==> src/rtl/video_frame_ctrl.sv <==
// Video frame controller: measures line length, locks onto the frame timing and gates
// de with per-pixel x/y coordinates. Define VFC_LINE_CHECK_EN to drop lock on a bad line.
module video_frame_ctrl #(
   parameter int XW = 11,
   parameter int YW = 10
) (
   input  logic          clk,
   input  logic          rst,
   input  logic          de_in,
   input  logic          h_sync_in,
   input  logic          v_sync_in,
   input  logic [7:0]    pixel_in,
   output logic          de_out,
   output logic          h_sync_out,
   output logic          v_sync_out,
   output logic [7:0]    pixel_out,
   output logic [XW-1:0] x_out,
   output logic [YW-1:0] y_out,
   output logic          frame_start,
   output logic          line_start,
   output logic          locked,
   output logic          line_err
);

   localparam logic [1:0] ST_UNLOCKED   = 2'd0;
   localparam logic [1:0] ST_MEASURE    = 2'd1;
   localparam logic [1:0] ST_WAIT_FRAME = 2'd2;
   localparam logic [1:0] ST_LOCKED     = 2'd3;

   localparam logic [XW-1:0] X_MAX  = {XW{1'b1}};
   localparam logic [XW-1:0] X_ZERO = {XW{1'b0}};
   localparam logic [XW-1:0] X_ONE  = {{(XW-1){1'b0}}, 1'b1};
   localparam logic [YW-1:0] Y_MAX  = {YW{1'b1}};
   localparam logic [YW-1:0] Y_ZERO = {YW{1'b0}};
   localparam logic [YW-1:0] Y_ONE  = {{(YW-1){1'b0}}, 1'b1};

   logic          v_q_r;
   logic          de_q_r;
   logic [1:0]    state_r;
   logic [XW-1:0] line_len_r;
   logic          fs_pend_r;

   logic          vs_rise_s;
   logic          de_rise_s;
   logic          de_fall_s;
   logic          de_gate_s;
   logic [XW-1:0] x_nxt_s;
   logic [YW-1:0] y_nxt_s;
   logic [XW-1:0] line_cnt_s;
   logic [1:0]    state_nxt_s;
   logic          err_s;

   assign vs_rise_s  = v_sync_in & ~v_q_r;
   assign de_rise_s  = de_in & ~de_q_r;
   assign de_fall_s  = ~de_in & de_q_r;
   assign de_gate_s  = de_in & (state_r == ST_LOCKED);
   // x_out holds the last assigned x, so the finished line's pixel count is x_out + 1
   assign line_cnt_s = x_out + X_ONE;

   // Coordinate counters; the output registers double as the counters
   always_comb begin
      x_nxt_s = x_out;
      y_nxt_s = y_out;
      if (de_rise_s) begin
         x_nxt_s = X_ZERO;
      end else if (de_in) begin
         x_nxt_s = (x_out == X_MAX) ? X_MAX : (x_out + X_ONE);
      end else begin
         x_nxt_s = x_out;
      end
      if (vs_rise_s) begin
         y_nxt_s = Y_ZERO;
      end else if (de_fall_s) begin
         y_nxt_s = (y_out == Y_MAX) ? Y_MAX : (y_out + Y_ONE);
      end else begin
         y_nxt_s = y_out;
      end
   end

   // Lock state machine and line-length mismatch detection
   always_comb begin
      state_nxt_s = state_r;
      err_s       = 1'b0;
      case (state_r)
         ST_UNLOCKED: begin
            if (vs_rise_s) state_nxt_s = ST_MEASURE;
            else           state_nxt_s = ST_UNLOCKED;
         end
         ST_MEASURE: begin
            if (vs_rise_s)      state_nxt_s = ST_MEASURE;
            else if (de_fall_s) state_nxt_s = ST_WAIT_FRAME;
            else                state_nxt_s = ST_MEASURE;
         end
         ST_WAIT_FRAME: begin
            if (vs_rise_s) state_nxt_s = ST_LOCKED;
            else           state_nxt_s = ST_WAIT_FRAME;
         end
         ST_LOCKED: begin
`ifdef VFC_LINE_CHECK_EN
            // a saturated x counter means the line overran the counter: always a mismatch
            if (de_fall_s && ((x_out == X_MAX) || (line_cnt_s != line_len_r))) begin
               state_nxt_s = ST_UNLOCKED;
               err_s       = 1'b1;
            end else begin
               state_nxt_s = ST_LOCKED;
            end
`else
            state_nxt_s = ST_LOCKED;
`endif
         end
         default: state_nxt_s = ST_UNLOCKED;
      endcase
   end

   // State, edge history, line length and all registered outputs
   always_ff @(posedge clk) begin
      if (rst) begin
         v_q_r       <= 1'b0;
         de_q_r      <= 1'b0;
         state_r     <= ST_UNLOCKED;
         line_len_r  <= X_ZERO;
         fs_pend_r   <= 1'b0;
         de_out      <= 1'b0;
         h_sync_out  <= 1'b0;
         v_sync_out  <= 1'b0;
         pixel_out   <= 8'd0;
         x_out       <= X_ZERO;
         y_out       <= Y_ZERO;
         frame_start <= 1'b0;
         line_start  <= 1'b0;
         locked      <= 1'b0;
         line_err    <= 1'b0;
      end else begin
         v_q_r       <= v_sync_in;
         de_q_r      <= de_in;
         state_r     <= state_nxt_s;
         if ((state_r == ST_MEASURE) && de_fall_s && !vs_rise_s) begin
            line_len_r <= line_cnt_s;
         end
         if (de_gate_s)      fs_pend_r <= 1'b0;
         else if (vs_rise_s) fs_pend_r <= 1'b1;
         de_out      <= de_gate_s;
         h_sync_out  <= h_sync_in;
         v_sync_out  <= v_sync_in;
         pixel_out   <= pixel_in;
         x_out       <= x_nxt_s;
         y_out       <= y_nxt_s;
         frame_start <= de_gate_s & (fs_pend_r | vs_rise_s);
         line_start  <= de_gate_s & (x_nxt_s == X_ZERO);
         locked      <= (state_nxt_s == ST_LOCKED);
         line_err    <= err_s;
      end
   end

endmodule

==> config.mk <==
export PLATFORM = ihp-sg13g2
export DESIGN_NAME = video_frame_ctrl
export DESIGN_NICKNAME = d
export VERILOG_FILES = /design/src/rtl/video_frame_ctrl.sv
export SDC_FILE = /design/constraint.sdc
export NUM_CORES = 1
export LEC_CHECK = 0
export BUFFER_PORTS_ARGS = -buffer_cell sg13g2_buf_2
export CAP_MARGIN = 40
export CORE_MARGIN = 18
export CORE_UTILIZATION = 31
export CTS_CLUSTER_DIAMETER = 150
export DETAILED_ROUTE_END_ITERATION = 6
export MAX_ROUTING_LAYER = Metal4
export SYNTH_ARGS = -nofsm -noshare
export SYNTH_HDL_FRONTEND = slang
export SYNTH_SLANG_ARGS = --single-unit
==> constraint.sdc <==
create_clock -name clk -period 1.17 [get_ports clk]
set_input_delay 0.117 -clock clk [delete_from_list [all_inputs] [get_ports clk]]
set_output_delay 0.117 -clock clk [all_outputs]
set_load 0.005 [all_outputs]
==> results of run 1 <==
## synth_stat cells (all sizes together)
cell type  instances  area share
nor2b             16       0.044
or3                1      0.0039
and2               4       0.011
nand4              5       0.017
a221oi             1      0.0044
o21ai              9       0.025
a21o               1      0.0039
and3               5       0.019
nor3              14       0.039
nand2b             6       0.017
nand3b             1      0.0039
nand3              8       0.022
xor2               1      0.0044
tielo              1      0.0022
or2                1      0.0028
xnor2              3       0.013
buf                6       0.016
nor2              15       0.033
nand2              8       0.018
a21oi             18       0.050
a22oi              1      0.0033
inv                9       0.015
dfrbpq            39        0.58
tiehi              1      0.0022
nor4               6       0.023
or4                2      0.0089
and4               3       0.013
## power by group
group	total [µW]	internal (µW)	switching (µW)
Clock	582	284	297
Sequential	1840	1830	7.17
Combinational	104	45.4	58.3
Total	2520	2160	363
## through the flow
stage               worst slack (ns)  cell area [µm²]
finish                         0.117             4230
global route                 0.00433             4230
CTS                           0.0747             4210
detailed placement            0.0793             4070
global placement               0.104             4070
floorplan                      0.103             3550
## layer usage
layer   routed length, µm  track usage  vias up
Metal1                  -            -      857
Metal2               3190        0.112      615
Metal3               2750       0.0748       12
Metal4                 31            0        0
Metal5                  0            -        -
## critical path, cell delays in order (launching register included)
cell	delay (ns)
dfrbpq_1	0.23
nand4_1	0.19
nor4_2	0.14
buf_1	0.15
a21o_1	0.12
and3_1	0.11
## logic make-up (layout without fill, tap and decap cells)
family / after synthesis / in the layout / synth area share
AOI/OAI and AO/OA: 30 / 30 / 0.0866
xor gates and xnor gates: 4 / 4 / 0.0178
buffers and inverters: 15 / 87 / 0.0305
DFF: 39 / 39 / 0.584
other: 2 / 40 / 0.00444
and+or+nand+nor: 95 / 95 / 0.276
## layout make-up
class	instances	area (µm²)
tie	40	290
sequential	39	1910
timing repair buffer	68	579
fill	656	5820
inverter	9	49.0
clock buffer	9	131
clock inverter	1	5.44
multi-input combinational	129	1260
## state kept, by name, summed over array words and instances, names as in the netlist
register	count
x_out	11
line_start	1
h_sync_out	1
locked	1
pixel_out	8
v_q_r	1
y_out	10
frame_start	1
fs_pend_r	1
de_q_r	1
state_r	2
de_out	1
## worst paths after layout
kind / startpoint / end / slack (ns) / cells after the start
max: y_out[2] / y_out[8] / 0.12 / 5
min: pixel_in[5] / pixel_out[5] / 0.04 / 2
max reg2reg: y_out[2] / y_out[8] / 0.12 / 5
min reg2reg: y_out[6] / y_out[6] / 0.32 / 2
==> flow_metrics.tcl, run 1 <==
set metrics [dict create \
    clock_path_buffers 2 \
    synth_cell_types 29 \
    n_antenna_cell 0 \
    period_share 0.900 \
    grt_overflow 0 \
    ant_nets 0 \
    drv_slew 0 \
    row_count 26 \
    dp.cells 285 \
    grt_use_total 0.0636 \
    timing.fmax_mhz 949 \
    core_mm2 0.0100 \
    cts.hold.buffers_added 0 \
    grt_max_degree 9 \
    outcome "complete, no violations" \
    io_pins 49 \
    maxCapViolations 0 \
    wl_per_cell_um 20.2 \
    fin_worst_hold_slack_ns 0.0418 \
    antenna_found_initial 0 \
    finalSetupTns_ns 0 \
    power_density_mw_per_mm2 597 \
    cts_tree "built" \
    p_total_uw 2520 \
    synth_seq_cells 39 \
    route.final.wire_length_um 5970 \
    final_cell_mix "buf_2, dfrbpq_1, tiehi, buf_1, a21oi_1" \
    finalHoldViolations 0 \
    yosysSeqAreaShare 0.584 \
    final_util 0.421 \
    first_pass_iters 4 \
    areaGrowthSynthToFinish_pct 29.3 \
    cts_sinks 39 \
    layout_commonest_cell "buf_2" \
    htreeDepth 3 \
    cp.required_ns 1.28 \
    die_area_mm2 0.0192 \
    setup_violations 0 \
    yosys_warnings 1 \
    portBuffers 47 \
    syn_avg_cell_area_um2 17.7 \
    worst-path-max-fanout 5 \
    num_tap_cells 0 \
    syn_inst 185 \
    rsz0062_at_grt "false" \
    vias 1484 \
    timing.setup.critical_path_class "register to register" \
    post-cts-setup-buffers 0 \
    critPathLaunchType "register" \
    final_cells 295 \
    drv_fanout 0 \
    start_util 0.325 \
    drt_iter0_drc 96 \
    drive_gt1_frac 0.200 \
    grt_pass1_vias 1570 \
    p_leak_uw 0.374 \
    tightest_slew_ns 0.253 \
    insertion_delay_ns 0.22 \
    clockRootBuffer "buf_4" \
    die_h_um 139 \
    critPathArrivalTime_ns 1.16 \
    peakVddDrop_mv 5.91 \
    drc_errors 0 \
    finalCriticalPeriod_ns 1.05 \
    cts_resized 0 \
    via_per_inst 5.03 \
    gp_congestion 0.626 \
    fin_worst_skew_ns 0.00446 \
    layout.nets 309 \
    end_kind "register" \
    grt_pass1_wl_um 9640 \
    die_w_um 139 \
    syn_area_mm2 0.00327 \
    hpwlAfterDp_um 4740 \
    hold_class "input pin to register" \
    cts_made_buffers 9 \
    relSlewSlack 0.899 \
    cts.clk_slew.worst_paths_ns 0.04 \
]
(Power assumes the default switching activity.)
==> inputs of run 2 (changes only) <==
==> constraint.sdc (replaced) <==
create_clock -name clk -period 1.31 [get_ports clk]
set_input_delay 0.131 -clock clk [delete_from_list [all_inputs] [get_ports clk]]
set_output_delay 0.131 -clock clk [all_outputs]
set_load 0.005 [all_outputs]
==> run 2 against run 1 <==
Compared with the run above: clock power is 12% lower; clock skew down 0.00093 ns; critical endpoint unchanged; combinational power shrank 14%.
==> flow_metrics.tcl, run 2 (synthesis gave the netlist of run 1 again) <==
set metrics [dict create \
    cts_made_buffers 9 \
    grt_max_degree 9 \
    vias 1482 \
    setup_violations 0 \
    busiest_layer "Metal2" \
    areaGrowthSynthToFinish_pct 27.2 \
    globalRoutemetal2Util 0.120 \
    slowest_stage "dfrbpq_1" \
    die_w_um 139 \
    timing.setup.critical_path_class "register to register" \
    final_cell_mix "buf_2, dfrbpq_1, tiehi, a21oi_1, nor2b_1" \
    peakVddDrop_mv 3.83 \
    grt_pass1_vias 1600 \
    first_pass_iters 4 \
    top_register "x_out" \
    route.final.wire_length_um 6190 \
    drt_iter0_drc 106 \
    outcome "complete, no violations" \
    rsz0062_at_grt "false" \
    top_regs "x_out: 11 flops, y_out: 10 flops, pixel_out: 8 flops" \
    clockRootBuffer "buf_4" \
    use_metal4 0 \
    via_per_inst 5.20 \
    cp.depth 5 \
    hpwlAfterDp_um 4850 \
    hold_start "h_sync_in" \
    antenna_found_initial 0 \
    htreeDepth 3 \
    grt_pass1_wl_um 9950 \
    crit_family "simple AND/OR/NAND/NOR gates" \
    grt_use_total 0.0652 \
    row_count 26 \
    num_tap_cells 0 \
    finalCriticalPeriod_ns 1.14 \
    hold_class "input pin to register" \
    critPathLaunchType "register" \
    multiInputGateArea_mm2 0.00126 \
    cts.clk_slew.worst_paths_ns 0.04 \
    gp_congestion 0.627 \
    wl_per_cell_um 21.7 \
    cp.required_ns 1.42 \
    layout.nets 299 \
    relSlewSlack 0.882 \
    drc_errors 0 \
    grtUsagemetal3 0.0729 \
    finalSetupTns_ns 0 \
    clock_path_buffers 2 \
    portBuffers 47 \
    hold_depth 2 \
    insertion_delay_ns 0.23 \
    fin_worst_skew_ns 0.00353 \
    slowest_delay_ns 0.24 \
    p_leak_uw 0.376 \
    start_util 0.325 \
    n_antenna_cell 0 \
    grt_overflow 0 \
    r2r-start "de_q_r" \
    critPathArrivalTime_ns 1.25 \
    largest_reg_flops 11 \
    dr_wl_metal3_um 2740 \
    die_area_mm2 0.0192 \
    drv_fanout 0 \
    maxCapViolations 0 \
    critical_path_buf_inv_count 1 \
    fill_cells 657 \
    tightest_slew_ns 0.295 \
    period_share 0.871 \
    path_cells "nand3b_1, nor4_2, buf_1, a21o_1, and3_1" \
    end_kind "register" \
    worst-path-max-fanout 6 \
    finalHoldViolations 0 \
    cts_tree "built" \
    drive_gt1_frac 0.214 \
    seq_area_mm2 0.00191 \
    hold_end "h_sync_out" \
    wl_metal2_um 3380 \
    timing.rr.end "y_out[8]" \
    die_h_um 139 \
    power_density_mw_per_mm2 540 \
    r2r_cells 5 \
    layout_commonest_cell "buf_2" \
    io_pins 49 \
    dr_wl_metal4_um 66 \
    cts_sinks 39 \
    final_util 0.414 \
    core_mm2 0.0100 \
    timing.fmax_mhz 876 \
    ant_nets 0 \
    drv_slew 0 \
    ff2ff_setup_slack_ns 0.17 \
]
[run 2: cell count changes in the layout (fill, tap and decap cells not counted), sizes merged]
| cell | previous run | this run |
|---|---|---|
| buf | 77 | 67 |
[run 2: worst max path at each step]
stage	startpoint	endpoint	slack [ns]
final	de_q_r	y_out[8]	0.17
after global routing	x_out[0]	line_start	0.04
after CTS	de_q_r	y_out[5]	0.06
after detailed placement	de_in	y_out[5]	0.1
after global placement	de_in	y_out[2]	0.18
after floorplan	de_q_r	y_out[1]	0.24
[run 2: area by class of cell]
| type | count | share of cell area |
|---|---|---|
| Clock inverter | 1 | 0.00131 |
| Clock buffer | 9 | 0.0314 |
| Multi-Input combinational cell | 129 | 0.303 |
| Timing Repair Buffer | 58 | 0.124 |
| Inverter | 9 | 0.0118 |
| Tie cell | 40 | 0.0698 |
| Sequential cell | 39 | 0.459 |
[run 2: timing repair]
item                                    CTS  global route
hold buffers                              0             0
setup buffers                             0             1
endpoints found under the setup margin    0             7
resized for setup                         0             2
[run 2: power by group]
group          total, µW  internal [µW]  switching [µW]
clock                513            254             259
sequential          1640           1630            8.75
combinational       89.2           38.7            50.4
[run 2: per-stage QoR]
stage	hold WS [ns]	worst slack [ns]	power, µW	instance area (µm²)	instances
finish	0.0519	0.169	2240	4160	285
CTS	0.0374	0.0599	2270	4130	284
floorplan	0.221	0.243	1710	3550	223
global placement	0.284	0.183	1750	4000	274
global route	0.0205	0.0352	2340	4160	285
detailed placement	0.285	0.0959	1750	4000	274
[run 2: metal layers]
layer   vias up  part of all wire
Metal4        0             0.011
Metal3       13              0.44
Metal2      633              0.55
Metal1      836                 -
Metal5        -                 0
==> inputs of run 3 (changes only) <==
--- a/config.mk
+++ b/config.mk
@@ -12,6 +12,8 @@
 export CTS_CLUSTER_DIAMETER = 150
 export DETAILED_ROUTE_END_ITERATION = 6
 export MAX_ROUTING_LAYER = Metal4
+export PLACE_DENSITY_LB_ADDON = 0.2
+export SLEW_MARGIN = 25
 export SYNTH_ARGS = -nofsm -noshare
 export SYNTH_HDL_FRONTEND = slang
 export SYNTH_SLANG_ARGS = --single-unit
==> run 3 against run 2 <==
Compared with the run above: combinational power decreased by 3.0%; clock power increased by 2%; first-iteration DRC count decreased by 53%; largest power group unchanged; sequential cell count unchanged; die area unchanged; final area decreased by 0.74%.
==> flow_metrics.tcl, run 3 (synthesis gave the netlist of run 1 again) <==
set metrics [dict create \
    gp_congestion 0.596 \
    areaGrowthSynthToFinish_pct 26.3 \
    drc_errors 0 \
    layout_commonest_cell "buf_2" \
    finalSetupTns_ns 0 \
    tightest_slew_ns 0.299 \
    power_density_mw_per_mm2 546 \
    start_util 0.325 \
    rsz0062_at_grt "false" \
    cts.clk_slew.worst_paths_ns 0.05 \
    worst-path-max-fanout 6 \
    num_tap_cells 0 \
    fin_worst_skew_ns 0.00663 \
    period_share 0.897 \
    portBuffers 47 \
    ff2ff_setup_slack_ns 0.13 \
    n_antenna_cell 0 \
    core_mm2 0.0100 \
    die_h_um 139 \
    io_pins 49 \
    grt_pass1_wl_um 9020 \
    fill_cells 658 \
    first_pass_iters 4 \
    ant_nets 0 \
    drive_gt1_frac 0.201 \
    vias 1457 \
    drt_iter0_drc 50 \
    cts_resized 0 \
    end_kind "register" \
    layout.nets 298 \
    grt_max_degree 9 \
    finalHoldViolations 0 \
    drv_slew 0 \
    top_regs "x_out: 11 flops, y_out: 10 flops, pixel_out: 8 flops" \
    cp.required_ns 1.43 \
    cts.hold.buffers_added 0 \
    cts_made_buffers 9 \
    htreeDepth 3 \
    die_area_mm2 0.0192 \
    timing.setup.critical_path_class "register to register" \
    setup_violations 0 \
    wl_per_cell_um 20.7 \
    die_w_um 139 \
    hpwlAfterDp_um 4540 \
    p_leak_uw 0.379 \
    p_total_uw 2250 \
    finalCriticalPeriod_ns 1.18 \
    via_per_inst 5.13 \
    top_register "x_out" \
    insertion_delay_ns 0.23 \
    critPathArrivalTime_ns 1.29 \
    grt_use_total 0.0609 \
    grt_overflow 0 \
    grt_pass1_vias 1458 \
    timing.fmax_mhz 851 \
    relSlewSlack 0.881 \
    largest_reg_flops 11 \
    row_count 26 \
    route.final.wire_length_um 5880 \
    cts_tree "built" \
    maxCapViolations 0 \
    drv_fanout 0 \
    critPathLaunchType "register" \
    outcome "complete, no violations" \
    final_cell_mix "buf_2, dfrbpq_1, tiehi, a21oi_1, nor2b_1" \
    post-cts-setup-buffers 0 \
    peakVddDrop_mv 3.58 \
    clock_path_buffers 2 \
    cts_sinks 39 \
    antenna_found_initial 0 \
    hold_class "input pin to register" \
    clockRootBuffer "buf_4" \
]
run 3: layer usage:
metal	wire, µm	vias up	global-route usage	part of all wire
Metal4	30	0	0	0.0051
Metal2	3390	613	0.113	0.58
Metal1	-	838	-	-
Metal5	0	-	-	0
Metal3	2460	6	0.0673	0.42
run 3: area by class of cell:
type	instances	area (µm²)	area share
Inverter	9	49.0	0.0119
Sequential cell	39	1910	0.463
Timing Repair Buffer	57	499	0.121
Clock inverter	1	5.44	0.00132
Tie cell	40	290	0.0703
Multi-Input combinational cell	129	1240	0.301
Clock buffer	9	131	0.0316
run 3: path summary, 6_finish.rpt:
check,endpoint,cells after the start,start
hold / removal,pixel_out[5],2,pixel_in[5]
setup reg to reg,y_out[8],5,de_q_r
hold reg to reg,y_out[6],2,y_out[6]
setup / recovery,y_out[8],5,de_q_r
run 3: through the flow:
step                      instance area, µm²  setup WS, ns  cells  hold WS [ns]  utilization
after CTS                               4130         0.118    284        0.0375        0.411
after detailed placement                3990        0.0918    274         0.285        0.397
after floorplan                         3550         0.243    223         0.221            -
final                                   4130         0.135    284        0.0524        0.411
after global routing                    4130       0.00189    284        0.0138        0.411
after global placement                  3990         0.155    274         0.283        0.397
run 3: power breakdown:
part | internal, µW | total, µW | switching (µW)
clock network | 254 | 525 | 270
logic | 38.2 | 86.5 | 48.3
registers | 1630 | 1640 | 8.68
total | 1930 | 2250 | 327
run 3: worst max-delay path, stage by stage, from the launching register on:
cell      delay [ns]
dfrbpq_1        0.24
nand3b_1        0.23
nor4_2          0.20
buf_1           0.16
nand4_1         0.13
and3_1          0.11
